**src/rtl/mru_tracker.sv**
```systemverilog
// rtl/mru_tracker.sv - most-recently-used button recency stack with eviction pulse
module mru_tracker #(
    parameter  int N_BTN = 4,
    parameter  int DEPTH = 3,
    localparam int ID_W  = $clog2(N_BTN + 1),
    localparam int CNT_W = $clog2(DEPTH + 1)
) (
    input  logic             timedClk,
    input  logic             rst,
    input  logic [N_BTN-1:0] btn,
    output logic [N_BTN-1:0] led,
    output logic [ID_W-1:0]  top_id,
    output logic [CNT_W-1:0] count,
    output logic             evict
);

    typedef enum logic [1:0] {
        INIT,
        IDLE,
        UPDATE,
        HOLD
    } state_t;

    state_t            r_state;
    logic [ID_W-1:0]   r_stack [DEPTH];
    logic [ID_W-1:0]   r_pend;
    logic              r_evict;

    logic              w_btn_any;
    logic [ID_W-1:0]   w_low_id;
    logic              w_hit;
    logic [CNT_W-1:0]  w_hit_pos;
    logic              w_full;
    logic [ID_W-1:0]   w_next_stack [DEPTH];

    // Pick the lowest-numbered pressed button; higher ones are ignored.
    always_comb begin
        w_btn_any = |btn;
        w_low_id  = '0;
        for (int i = N_BTN - 1; i >= 0; i--) begin
            if (btn[i]) begin
                w_low_id = ID_W'(i + 1);
            end
        end
    end

    // Locate the pending ID in the stack; empty entries hold 0 and never match a real ID.
    always_comb begin
        w_hit     = 1'b0;
        w_hit_pos = '0;
        for (int j = 0; j < DEPTH; j++) begin
            if (!w_hit && (r_stack[j] == r_pend)) begin
                w_hit     = 1'b1;
                w_hit_pos = CNT_W'(j);
            end
        end
        w_full = (r_stack[DEPTH-1] != '0);
    end

    // Build the post-update stack: shift entries above the hit (or all on a miss), new ID on top.
    always_comb begin
        for (int i = 0; i < DEPTH; i++) begin
            w_next_stack[i] = r_stack[i];
        end
        w_next_stack[0] = r_pend;
        for (int i = 1; i < DEPTH; i++) begin
            if (!w_hit || (i <= int'(w_hit_pos))) begin
                w_next_stack[i] = r_stack[i-1];
            end
        end
    end

    // Decode LEDs, top entry and occupancy straight from the stack registers.
    always_comb begin
        led   = '0;
        count = '0;
        for (int b = 0; b < N_BTN; b++) begin
            for (int j = 0; j < DEPTH; j++) begin
                if (r_stack[j] == ID_W'(b + 1)) begin
                    led[b] = 1'b1;
                end
            end
        end
        for (int j = 0; j < DEPTH; j++) begin
            if (r_stack[j] != '0) begin
                count = count + CNT_W'(1);
            end
        end
        top_id = r_stack[0];
        evict  = r_evict;
    end

    // Press-detect FSM: one update per press, then wait for full release.
    always_ff @(posedge timedClk or posedge rst) begin
        if (rst) begin
            r_state <= INIT;
            r_pend  <= '0;
            r_evict <= 1'b0;
            for (int i = 0; i < DEPTH; i++) begin
                r_stack[i] <= '0;
            end
        end else begin
            r_evict <= 1'b0;
            case (r_state)
                INIT: begin
                    for (int i = 0; i < DEPTH; i++) begin
                        r_stack[i] <= '0;
                    end
                    // A button still held from before reset must be released first.
                    r_state <= w_btn_any ? HOLD : IDLE;
                end
                IDLE: begin
                    if (w_btn_any) begin
                        r_pend  <= w_low_id;
                        r_state <= UPDATE;
                    end
                end
                UPDATE: begin
                    for (int i = 0; i < DEPTH; i++) begin
                        r_stack[i] <= w_next_stack[i];
                    end
                    r_evict <= !w_hit && w_full;
                    r_state <= HOLD;
                end
                HOLD: begin
                    if (!w_btn_any) begin
                        r_state <= IDLE;
                    end
                end
                default: begin
                    r_state <= INIT;
                end
            endcase
        end
    end

endmodule

```
**config.mk**
```make
export PLATFORM = asap7
export DESIGN_NAME = mru_tracker
export DESIGN_NICKNAME = d
export VERILOG_FILES = /design/src/rtl/mru_tracker.sv
export SDC_FILE = /design/constraint.sdc
export NUM_CORES = 1
export LEC_CHECK = 0
export BUFFER_PORTS_ARGS = -buffer_cell BUFx2_ASAP7_75t_R
export CAP_MARGIN = 15
export CORE_MARGIN = 0.5
export CORE_UTILIZATION = 57
export CORNER = BC
export CTS_BUF_LIST = BUFx8_ASAP7_75t_R BUFx16f_ASAP7_75t_R
export CTS_CLUSTER_DIAMETER = 5
export DETAILED_ROUTE_END_ITERATION = 8
export PLACE_DENSITY_LB_ADDON = 0.05
export SETUP_SLACK_MARGIN = 20.0
export SLEW_MARGIN = 0
export SYNTH_ARGS = -nofsm -noshare
export SYNTH_HDL_FRONTEND = slang
export SYNTH_SLANG_ARGS = --single-unit
```
**constraint.sdc**
```tcl
# times in ps, capacitances in fF
create_clock -name timedClk -period 200 [get_ports timedClk]
set_clock_uncertainty 20 [all_clocks]
set_input_delay 20 -clock timedClk [delete_from_list [all_inputs] [get_ports timedClk]]
set_output_delay 20 -clock timedClk [all_outputs]
set_load 10 [all_outputs]
```
# Word-level counts from Yosys, hierarchy flattened

Cells that the tools add are included.

Register bits: 15
Bits in latches: 0
Memory bits (writable): 0
ROM bits: 0
Bits of input ports: 6
Output and inout bits: 10
Word-level logic and storage cells: 82
Memories kept: 0

Add/subtract/negate cells: 2
Multipliers: 0
Div/mod/pow operators: 0
Order comparisons: 2
Equal/unequal tests: 22
Shift-type cells: 0
Multiplexer cells: 32
Bitwise logic cells: 0
Reduce and logical (&&, ||, !) cells: 18

Operators with widths:

| kind                                                                  | count |
|---|---|
| 3-bit by 2-bit == test with 1-bit output (second input constant)      | 6 |
| 1-bit 2-to-1 mux                                                      | 18 |
| 3-bit 2-to-1 mux                                                      | 6 |
| 9-bit one-hot mux with 2 select lines                                 | 1 |
| 2-bit 2-to-1 mux                                                      | 6 |
| 3-bit by 1-bit == test with 1-bit output (second input constant)      | 3 |
| 3-bit == test                                                         | 3 |
| 3-bit == test (second input constant)                                 | 3 |
| 3-bit nonzero test                                                    | 3 |
| 2-bit != test (second input constant)                                 | 4 |
| 2-bit one-hot mux with 4 select lines                                 | 1 |
| 2-bit AND reduction                                                   | 4 |
| 2-bit by 1-bit adder with 2-bit output (second input constant)        | 2 |
| 2-bit == test (second input constant)                                 | 2 |
| 4-bit OR reduction                                                    | 1 |
| 1-bit logical AND                                                     | 3 |
| 1-bit zero test                                                       | 3 |
| 2-bit by 1-bit == test with 1-bit output (second input constant)      | 1 |
| 1-bit by 2-bit <= comparator with 1-bit output (first input constant) | 1 |
| 2-bit <= comparator (first input constant)                            | 1 |
| 2-bit zero test                                                       | 1 |
| 1-bit logical OR                                                      | 2 |
| 2-bit nonzero test                                                    | 1 |

# Logic depth before layout (Yosys ltp)

Gate-level depths: netlist (run 1).

Depth after elaboration: 12
Gate-level depth with buffers: 6
Gate-level depth less buffers: 4

# Worst setup path after synthesis (run 1)

Ideal clock, no wire load.

Path kind: register to register
Start: register r_pend[1]
End: register r_evict, in the netlist evict
Setup time: 15.1 ps
Data arrival time: 149.2 ps
Required time: 164.9 ps
Setup slack: 15.6 ps
Cell stages (with the launch flop): 6
Buffers on the path: 1
Clock period less this slack: 184.4 ps
Cell sequence: DFFASRHQNx1 XOR2x2 OR3x1 BUFx6f AND2x4 AND5x1

Longest elaborated chain between the ends: 11
Elaborated cells on any way between the ends: 13
Those cells by class: eq/ne: 3; mux: 4; reduce/logical: 6

Ends and longest elaborated chain:

| what                   | RTL line | RTL |
|---|---|---|
| start, declared        | 26       | `logic [ID_W-1:0] r_pend;` |
| start signal, assigned | 114      | `r_pend <= w_low_id;` |
| 3-bit == test          | 52       | `if (!w_hit && (r_stack[j] == r_pend)) begin` |
| 1-bit 2-to-1 mux       | 52       |  |
| 1-bit zero test        | 52       |  |
| 1-bit logical AND      | 52       |  |
| 1-bit 2-to-1 mux       | 52       |  |
| 1-bit zero test        | 52       |  |
| 1-bit logical AND      | 52       |  |
| 1-bit 2-to-1 mux *     | 52       |  |
| 1-bit zero test *      | 122      | `r_evict <= !w_hit && w_full;` |
| 1-bit logical AND *    | 122      |  |
| 1-bit 2-to-1 mux *     | 104      | `case (r_state)` |
| end signal, assigned   | 122      |  |
| end, declared          | 27       | `logic r_evict;` |

Mark *: on every way between the ends. The rest lies on a longest branch, timed or not.
A chain may end at the register's enable or synchronous reset.

# Final worst setup path (run 1)

Start: register r_stack (netlist bit top_id[2])
End: output count[0]

Longest elaborated chain between the ends: 6

Ends and longest elaborated chain:

| what                                   | RTL line | RTL |
|---|---|---|
| start, declared                        | 25       | `logic [ID_W-1:0] r_stack [DEPTH];` |
| start signal, assigned by index        | 120      | `r_stack[i] <= w_next_stack[i];` |
| 3-bit nonzero test *                   | 85       | `if (r_stack[j] != '0) begin` |
| 1-bit 2-to-1 mux *                     | 85       |  |
| 2-bit by 1-bit adder with 2-bit output | 86       | `count = count + CNT_W'(1);` |
| 2-bit 2-to-1 mux *                     | 85       |  |
| 2-bit by 1-bit adder with 2-bit output | 86       |  |
| 2-bit 2-to-1 mux *                     | 85       |  |
| end, declared                          | 13       | `output logic [CNT_W-1:0] count,` |

Marked as above.

==> impl_metrics.env, run 1 <==
export IMPL_syn_area_um2=15.79
export IMPL_dp_slack_ps=2.870
export IMPL_row_count=19
export IMPL_worstPathRequired_ps=160
export IMPL_report_power_total_mw=0.9258
export IMPL_hold_ws_ps=2.382
export IMPL_relSlewSlack_pct=71.63
export IMPL_worst_slew_pin_slew_ps=90.80
export IMPL_p_leak_nw=13.52
export IMPL_grtUsageTotal_pct=12.63
export IMPL_finalWorstSetupSlack_ps=-18.77
export IMPL_drive_gt1_share_pct=51.15
export IMPL_cp_max_fo=4
export IMPL_placed_area_um2=18.71
export IMPL_num_vias=1338
export IMPL_areaGrowthSynthToFinish_pct=41.09
export IMPL_dp_hpwl_um=226.9
export IMPL_ys_seq_area_share_pct=36.01
export IMPL_grt_max_degree=16
export IMPL_crit_path_end_kind="primary output"
export IMPL_clk_latency_ps=33
export IMPL_outcome="complete, but fails checks"
export IMPL_cts_buffer_depth=2
export IMPL_crit_slowest_cell="DFFASRHQNx1"
export IMPL_dp_cells=187
export IMPL_wl_per_cell_um=1.712
export IMPL_postSynth_asyncResetShare_pct=100.0
export IMPL_syn_instance_count=119
export IMPL_postSynthAreaPerCell_um2=0.1327
export IMPL_swShare_pct=42.63
export IMPL_drt_first_pass_iters=4
export IMPL_drt_total_wl_um=363
export IMPL_fin_cells=212
export IMPL_synth_seq_cells=15
export IMPL_power_density_mw_per_mm2=41560
export IMPL_cts_root_buf="BUFx8"
export IMPL_hold_viol_final=0
export IMPL_peakVddDrop_uv=17970
export IMPL_slew_viol_final=0
export IMPL_cp_cell_sequence="AND3x1 -> XOR2x2 -> XNOR2x2 -> BUFx6f"
export IMPL_core_um2=26.59
export IMPL_fmax_mhz=4571
export IMPL_critPathLaunchType="flip-flop"
export IMPL_drt_iter0_markers=38
export IMPL_remaining_drc_errors=0
export IMPL_htree_num_levels=1
export IMPL_finalSetupTns_ps=-45.23
export IMPL_grtUsagem3_pct=29.69
export IMPL_numPortBuffers=15
export IMPL_path_clk_slew_ps=10
export IMPL_p_switching_mw=0.3947
export IMPL_arrival_ps=179
export IMPL_initial_core_util_pct=59.37
export IMPL_critPathKind="reg -> out"
export IMPL_cts_num_sinks=15
export IMPL_rsz0062_at_grt="true"
export IMPL_p_int_mw=0.5311
export IMPL_cts_tree="built"
export IMPL_grt_overflow=0
export IMPL_layout_nets=181
export IMPL_final_area_um2=22.28
export IMPL_dieArea_um2=39.23
export IMPL_hp_class="in -> reg"
export IMPL_drv_cap=0
export IMPL_p_seq_share_pct=18.4
export IMPL_yosys_warnings=1
export IMPL_finalSetupViolCount=6
export IMPL_utilization_pct=83.77
export IMPL_die_w_um=6.263
export IMPL_m2_usage_pct=25.31
export IMPL_violations="negative setup slack"
export IMPL_place_congestion=0.5048
export IMPL_vias_per_cell=6.311
export IMPL_comb_power_share_pct=70.0
export IMPL_gr_usage_m4_pct=3.020
export IMPL_period_share_pct=109.4
export IMPL_power_frac_clock_pct=11.6
export IMPL_io_pins=16
export IMPL_cts_buffers=3
export IMPL_grt_pass1_vias=1278
export IMPL_top_usage_layer="M3"
export IMPL_ys_flop_type="DFFASRHQNx1"
export IMPL_slowest_delay_ps=52
export IMPL_die_h_um=6.263
export IMPL_finalCriticalPeriod_ps=218.8
export IMPL_diodes=0
export IMPL_synth_cell_types=32
export IMPL_ant_nets=0
export IMPL_grt_pass1_wl_um=567
-- registers in the layout (all words and copies together), names as in the netlist --
| signal | cells |
|---|---|
| r_stack | 6 |
| r_state | 2 |
| evict | 1 |
| top_id | 3 |
| r_pend | 3 |
-- area by class of cell --
class	instances	area [um2]
multi-input cells	73	8.704
clock buffers	3	0.5249
tie cells	15	0.6561
inverters	20	0.9914
clock inverters	1	0.04374
repair buffers	47	4.564
flip-flops and latches	15	5.686
fillers	112	4.316
well taps	38	1.108
-- worst paths after layout --
path                                   startpoint                endpoint  slack, ps  depth (start not counted)
max reg2reg                 top_id[1]$_DFFE_PP0P_         evict$_DFF_PP0_       -0.5                          6
min reg2reg                r_state[1]$_DFFE_PP0P_  r_state[1]$_DFFE_PP0P_         43                          2
min in group asynchronous                     rst         evict$_DFF_PP0_         11                          4
max in group asynchronous                     rst   top_id[0]$_DFFE_PP0P_        133                          4
min                                        btn[2]   r_pend[2]$_DFFE_PP0P_          2                          4
max                         top_id[2]$_DFFE_PP0P_                count[0]        -19                          4
-- logic make-up (layout without fill, tap and decap cells) --
| logic type | after synthesis | after routing | synth area share (%) |
|---|---|---|---|
| simple gates | 40 | 40 | 24.10 |
| fa+ha+maj | 1 | 1 | 0.8310 |
| buf+inv | 30 | 71 | 11.73 |
| compound gates | 24 | 24 | 18.84 |
| xor+xnor | 8 | 8 | 8.218 |
| other cells | 1 | 15 | 0.2770 |
| flops | 15 | 15 | 36.01 |
-- cells in the mapped netlist, types with 2 or more instances --
| cell | n | area share (%) |
|---|---|---|
| XOR2x2 | 6 | 6.1 |
| OR3x1 | 4 | 2.2 |
| BUFx3 | 2 | 1.1 |
| OR3x2 | 2 | 1.3 |
| OA21x2 | 4 | 2.6 |
| AND2x2 | 3 | 1.7 |
| OR2x2 | 2 | 1.1 |
| AND4x1 | 4 | 2.6 |
| DFFASRHQNx1 | 15 | 36 |
| OR4x1 | 2 | 1.3 |
| AO22x1 | 2 | 1.7 |
| BUFx2 | 5 | 2.3 |
| AO221x1 | 5 | 4.6 |
| AO32x1 | 3 | 2.2 |
| AO33x2 | 2 | 1.8 |
| OA33x2 | 3 | 2.8 |
| NOR2x1 | 7 | 3.9 |
| AND3x1 | 7 | 3.9 |
| BUFx6f | 3 | 2.8 |
| AO21x1 | 3 | 1.7 |
| INVx1 | 20 | 5.5 |
| NAND2x1 | 5 | 2.8 |
-- layout by cell type, fill, tap and decap left out, types with 2 or more instances in the layout --
cell         instances
AND2x2               3
AND3x1               5
AND3x4               2
AND4x1               4
AO21x1               3
AO221x1              5
AO22x1               2
AO32x1               3
AO33x2               2
BUFx2               13
BUFx3               23
BUFx6f              11
BUFx8                3
DFFASRHQNx1         15
INVx1               14
INVx2                6
NAND2x1              4
NOR2x1               7
OA21x2               4
OA33x2               3
OR2x2                2
OR3x1                2
OR3x2                4
OR4x1                2
TIEHIx1             15
XOR2x2               6
-- per-layer routing --
layer / part of all wire, % / routed length (um)
M5: 1.1 / 4
M4: 10 / 37
M2: 31 / 113
M3: 57 / 207
M6: 0 / 0
M7: 0 / 0
-- power by group through the flow --
stage	registers, mW	clock network, mW	logic [mW]
floorplan	0.179	0	0.424
global placement	0.181	0	0.489
CTS	0.170	0.108	0.625
detailed placement	0.182	0	0.493
finish	0.170	0.108	0.648
global route	0.172	0.111	0.663
-- critical path: cells and delay by family (launching register included) --
family,cells,cell delay (ps)
XOR/XNOR,2,51
buffers and inverters,1,16
flip-flops,1,52
AND/OR/NAND/NOR,1,24
-- timing repair --
item / CTS / global route
gates resized for setup: 35 / 5
setup buffers: 13 / 2
endpoints found under the hold margin: 17 / 0
pin swaps: 20 / 5
hold buffers: 6 / 0
endpoints found under the setup margin: 15 / 15
No activity file was read; power rests on OpenSTA's default activity.
==> run 2, diff against run 1 <==
CORE_UTILIZATION = 52   (was 57)
SKIP_LAST_GASP = 1   (was unset)
clock period = 190 ps   (was 200 ps; I/O delays follow)
==> run 2 against run 1 <==
  * The run still ends with negative setup slack unresolved
  * Utilization fell by 4.3 points
  * Clock-buffer cell count did not move
  * Cell count rose by 5.2%
  * Clock power rose by 6%
  * Die area rose by 8.0%
  * Sequential cell count did not move
  * Critical path depth did not move
  * Worst setup slack got worse by 7.5 ps
  * Non-clock buffer count rose by 9
  * Worst hold slack barely moved
  * First-iteration DRC count rose by 18%
  * Power rose by 10%
  * Critical endpoint is now led[3]
  * Largest power group unchanged
==> impl_metrics.env, run 2 (synthesized netlist as in run 1, its figures left out) <==
export IMPL_outcome="complete, but fails checks"
export IMPL_violations="negative setup slack"
export IMPL_drt_iter0_markers=45
export IMPL_finalWorstSetupSlack_ps=-26.31
export IMPL_wl_m3_um=233
export IMPL_wl_per_cell_um=1.843
export IMPL_finalCriticalPeriod_ps=216.3
export IMPL_power_density_mw_per_mm2=43630
export IMPL_relSlewSlack_pct=71.72
export IMPL_vias_per_cell=6.619
export IMPL_diodes=0
export IMPL_layout_nets=190
export IMPL_drv_cap=0
export IMPL_final_common_cell="BUFx3"
export IMPL_cts_num_sinks=15
export IMPL_crit_path_end_kind="primary output"
export IMPL_path_clk_slew_ps=10
export IMPL_row_count=20
export IMPL_finalSetupTns_ps=-180.0
export IMPL_p_switching_mw=0.4337
export IMPL_ant_nets=0
export IMPL_grt_pass1_vias=1378
export IMPL_p_seq_share_pct=17.6
export IMPL_max_flop_register="r_stack"
export IMPL_cts_tree="built"
export IMPL_finalSetupViolCount=13
export IMPL_grtUsageTotal_pct=12.42
export IMPL_grt_overflow=0
export IMPL_cp_max_fo=6
export IMPL_wl_m2_um=123
export IMPL_critPathLaunchType="flip-flop"
export IMPL_die_w_um=6.510
export IMPL_drt_first_pass_iters=4
export IMPL_slew_viol_final=0
export IMPL_cts_buffers=3
export IMPL_peakVddDrop_uv=19490
export IMPL_io_pins=16
export IMPL_swShare_pct=42.48
export IMPL_fillers=125
export IMPL_cts_root_buf="BUFx8"
export IMPL_utilization_pct=79.46
export IMPL_worstPathRequired_ps=151
export IMPL_p_leak_nw=14.61
export IMPL_areaGrowthSynthToFinish_pct=48.20
export IMPL_m4_length_um=42
export IMPL_power_frac_clock_pct=11.1
export IMPL_hp_class="in -> reg"
export IMPL_fmax_mhz=4623
export IMPL_initial_core_util_pct=53.61
export IMPL_mostFrequentLayoutCells="BUFx3 (26), BUFx2 (16), INVx1 (15), DFFASRHQNx1 (15), TIEHIx1 (15)"
export IMPL_dp_hpwl_um=261.3
export IMPL_seqCellArea_um2=5.686
export IMPL_worst_slew_pin_slew_ps=90.50
export IMPL_place_congestion=0.5160
export IMPL_clk_latency_ps=33
export IMPL_comb_power_share_pct=71.3
export IMPL_core_um2=29.45
export IMPL_drt_total_wl_um=411
export IMPL_arrival_ps=177
export IMPL_critPathKind="reg -> out"
export IMPL_htree_num_levels=1
export IMPL_cts_buffer_depth=2
export IMPL_multi_input_area_um2=8.763
export IMPL_grt_max_degree=16
export IMPL_rsz0062_at_grt="true"
export IMPL_grt_pass1_wl_um=644
export IMPL_dieArea_um2=42.38
export IMPL_die_h_um=6.510
export IMPL_hold_viol_final=0
export IMPL_numPortBuffers=15
export IMPL_remaining_drc_errors=0
export IMPL_p_int_mw=0.5872
export IMPL_drive_gt1_share_pct=53.55
export IMPL_period_share_pct=113.8
export IMPL_num_vias=1476
export IMPL_largest_register_ffs=6
## run 2: cell types whose count changed in the layout (fill, tap and decap cells not counted), sizes merged
| cell | before | now |
|---|---|---|
| BUF | 50 | 59 |
## run 2: path summary, 6_finish.rpt
kind | to | startpoint | depth (start not counted) | slack (ps)
worst max register to register | evict$_DFF_PP0_ | top_id[1]$_DFFE_PP0P_ | 6 | -15
worst min-delay path | r_pend[1]$_DFFE_PP0P_ | btn[1] | 3 | 2
max in group asynchronous | r_stack[5]$_DFFE_PP0P_ | rst | 4 | 125
worst max-delay path | led[3] | top_id[2]$_DFFE_PP0P_ | 4 | -26
min in group asynchronous | r_stack[1]$_DFFE_PP0P_ | rst | 4 | 9
worst min register to register | r_state[1]$_DFFE_PP0P_ | r_state[0]$_DFFE_PP0P_ | 1 | 36
## run 2: power by group through the flow
stage / Clock [mW] / Sequential, mW / Combinational [mW]
after global routing: 0.119 / 0.181 / 0.743
after detailed placement: 0 / 0.184 / 0.553
after floorplan: 0 / 0.188 / 0.451
after global placement: 0 / 0.183 / 0.549
final: 0.114 / 0.179 / 0.728
after CTS: 0.114 / 0.179 / 0.684
## run 2: critical path, stage by stage, from the launching register on
cell         delay [ps]
DFFASRHQNx1          48
INVx1                22
AO33x2               33
OR2x2                16
BUFx2                24
## run 2: final cells by class
| type | count | area share [%] |
|---|---|---|
| Sequential cell | 15 | 24.30 |
| Timing Repair Buffer | 56 | 23.80 |
| Clock inverter | 1 | 0.1869 |
| Tie cell | 15 | 2.804 |
| Inverter | 20 | 4.237 |
| Tap cell | 40 | 4.984 |
| Clock buffer | 3 | 2.243 |
| Multi-Input combinational cell | 73 | 37.45 |
## run 2: routing by layer
| metal | up-vias | global-route usage, % | share of wire (%) |
|---|---|---|---|
| M1 | 528 | - | - |
| M2 | 797 | 24.67 | 30 |
| M3 | 126 | 29.21 | 57 |
| M4 | 25 | 2.705 | 10 |
| M5 | 0 | 3.296 | 2.7 |
| M6 | 0 | 0 | 0 |
| M7 | - | 0 | 0 |
## run 2: per-stage QoR
step                      hold WS (ps)  setup WS, ps  area [um2]  power (mW)  instances
after floorplan                  4.521         7.561       16.58      0.6392        133
after global placement           20.99        0.1099       19.29      0.7327        193
after detailed placement         21.26        -1.520       19.29      0.7369        193
after CTS                        2.015        -23.15       22.64      0.9777        215
after global routing             2.640        -29.43       23.40       1.044        223
final                            2.369        -26.31       23.40       1.021        223
## run 2: timing repair
item                       4_1_cts  5_1_grt
setup buffers                   10        8
setup endpoints to repair       16       16
hold buffers                     8        0
cloned                           0        0
pin swaps                       18        6
resized for setup               39        1
hold endpoints to repair        18        0
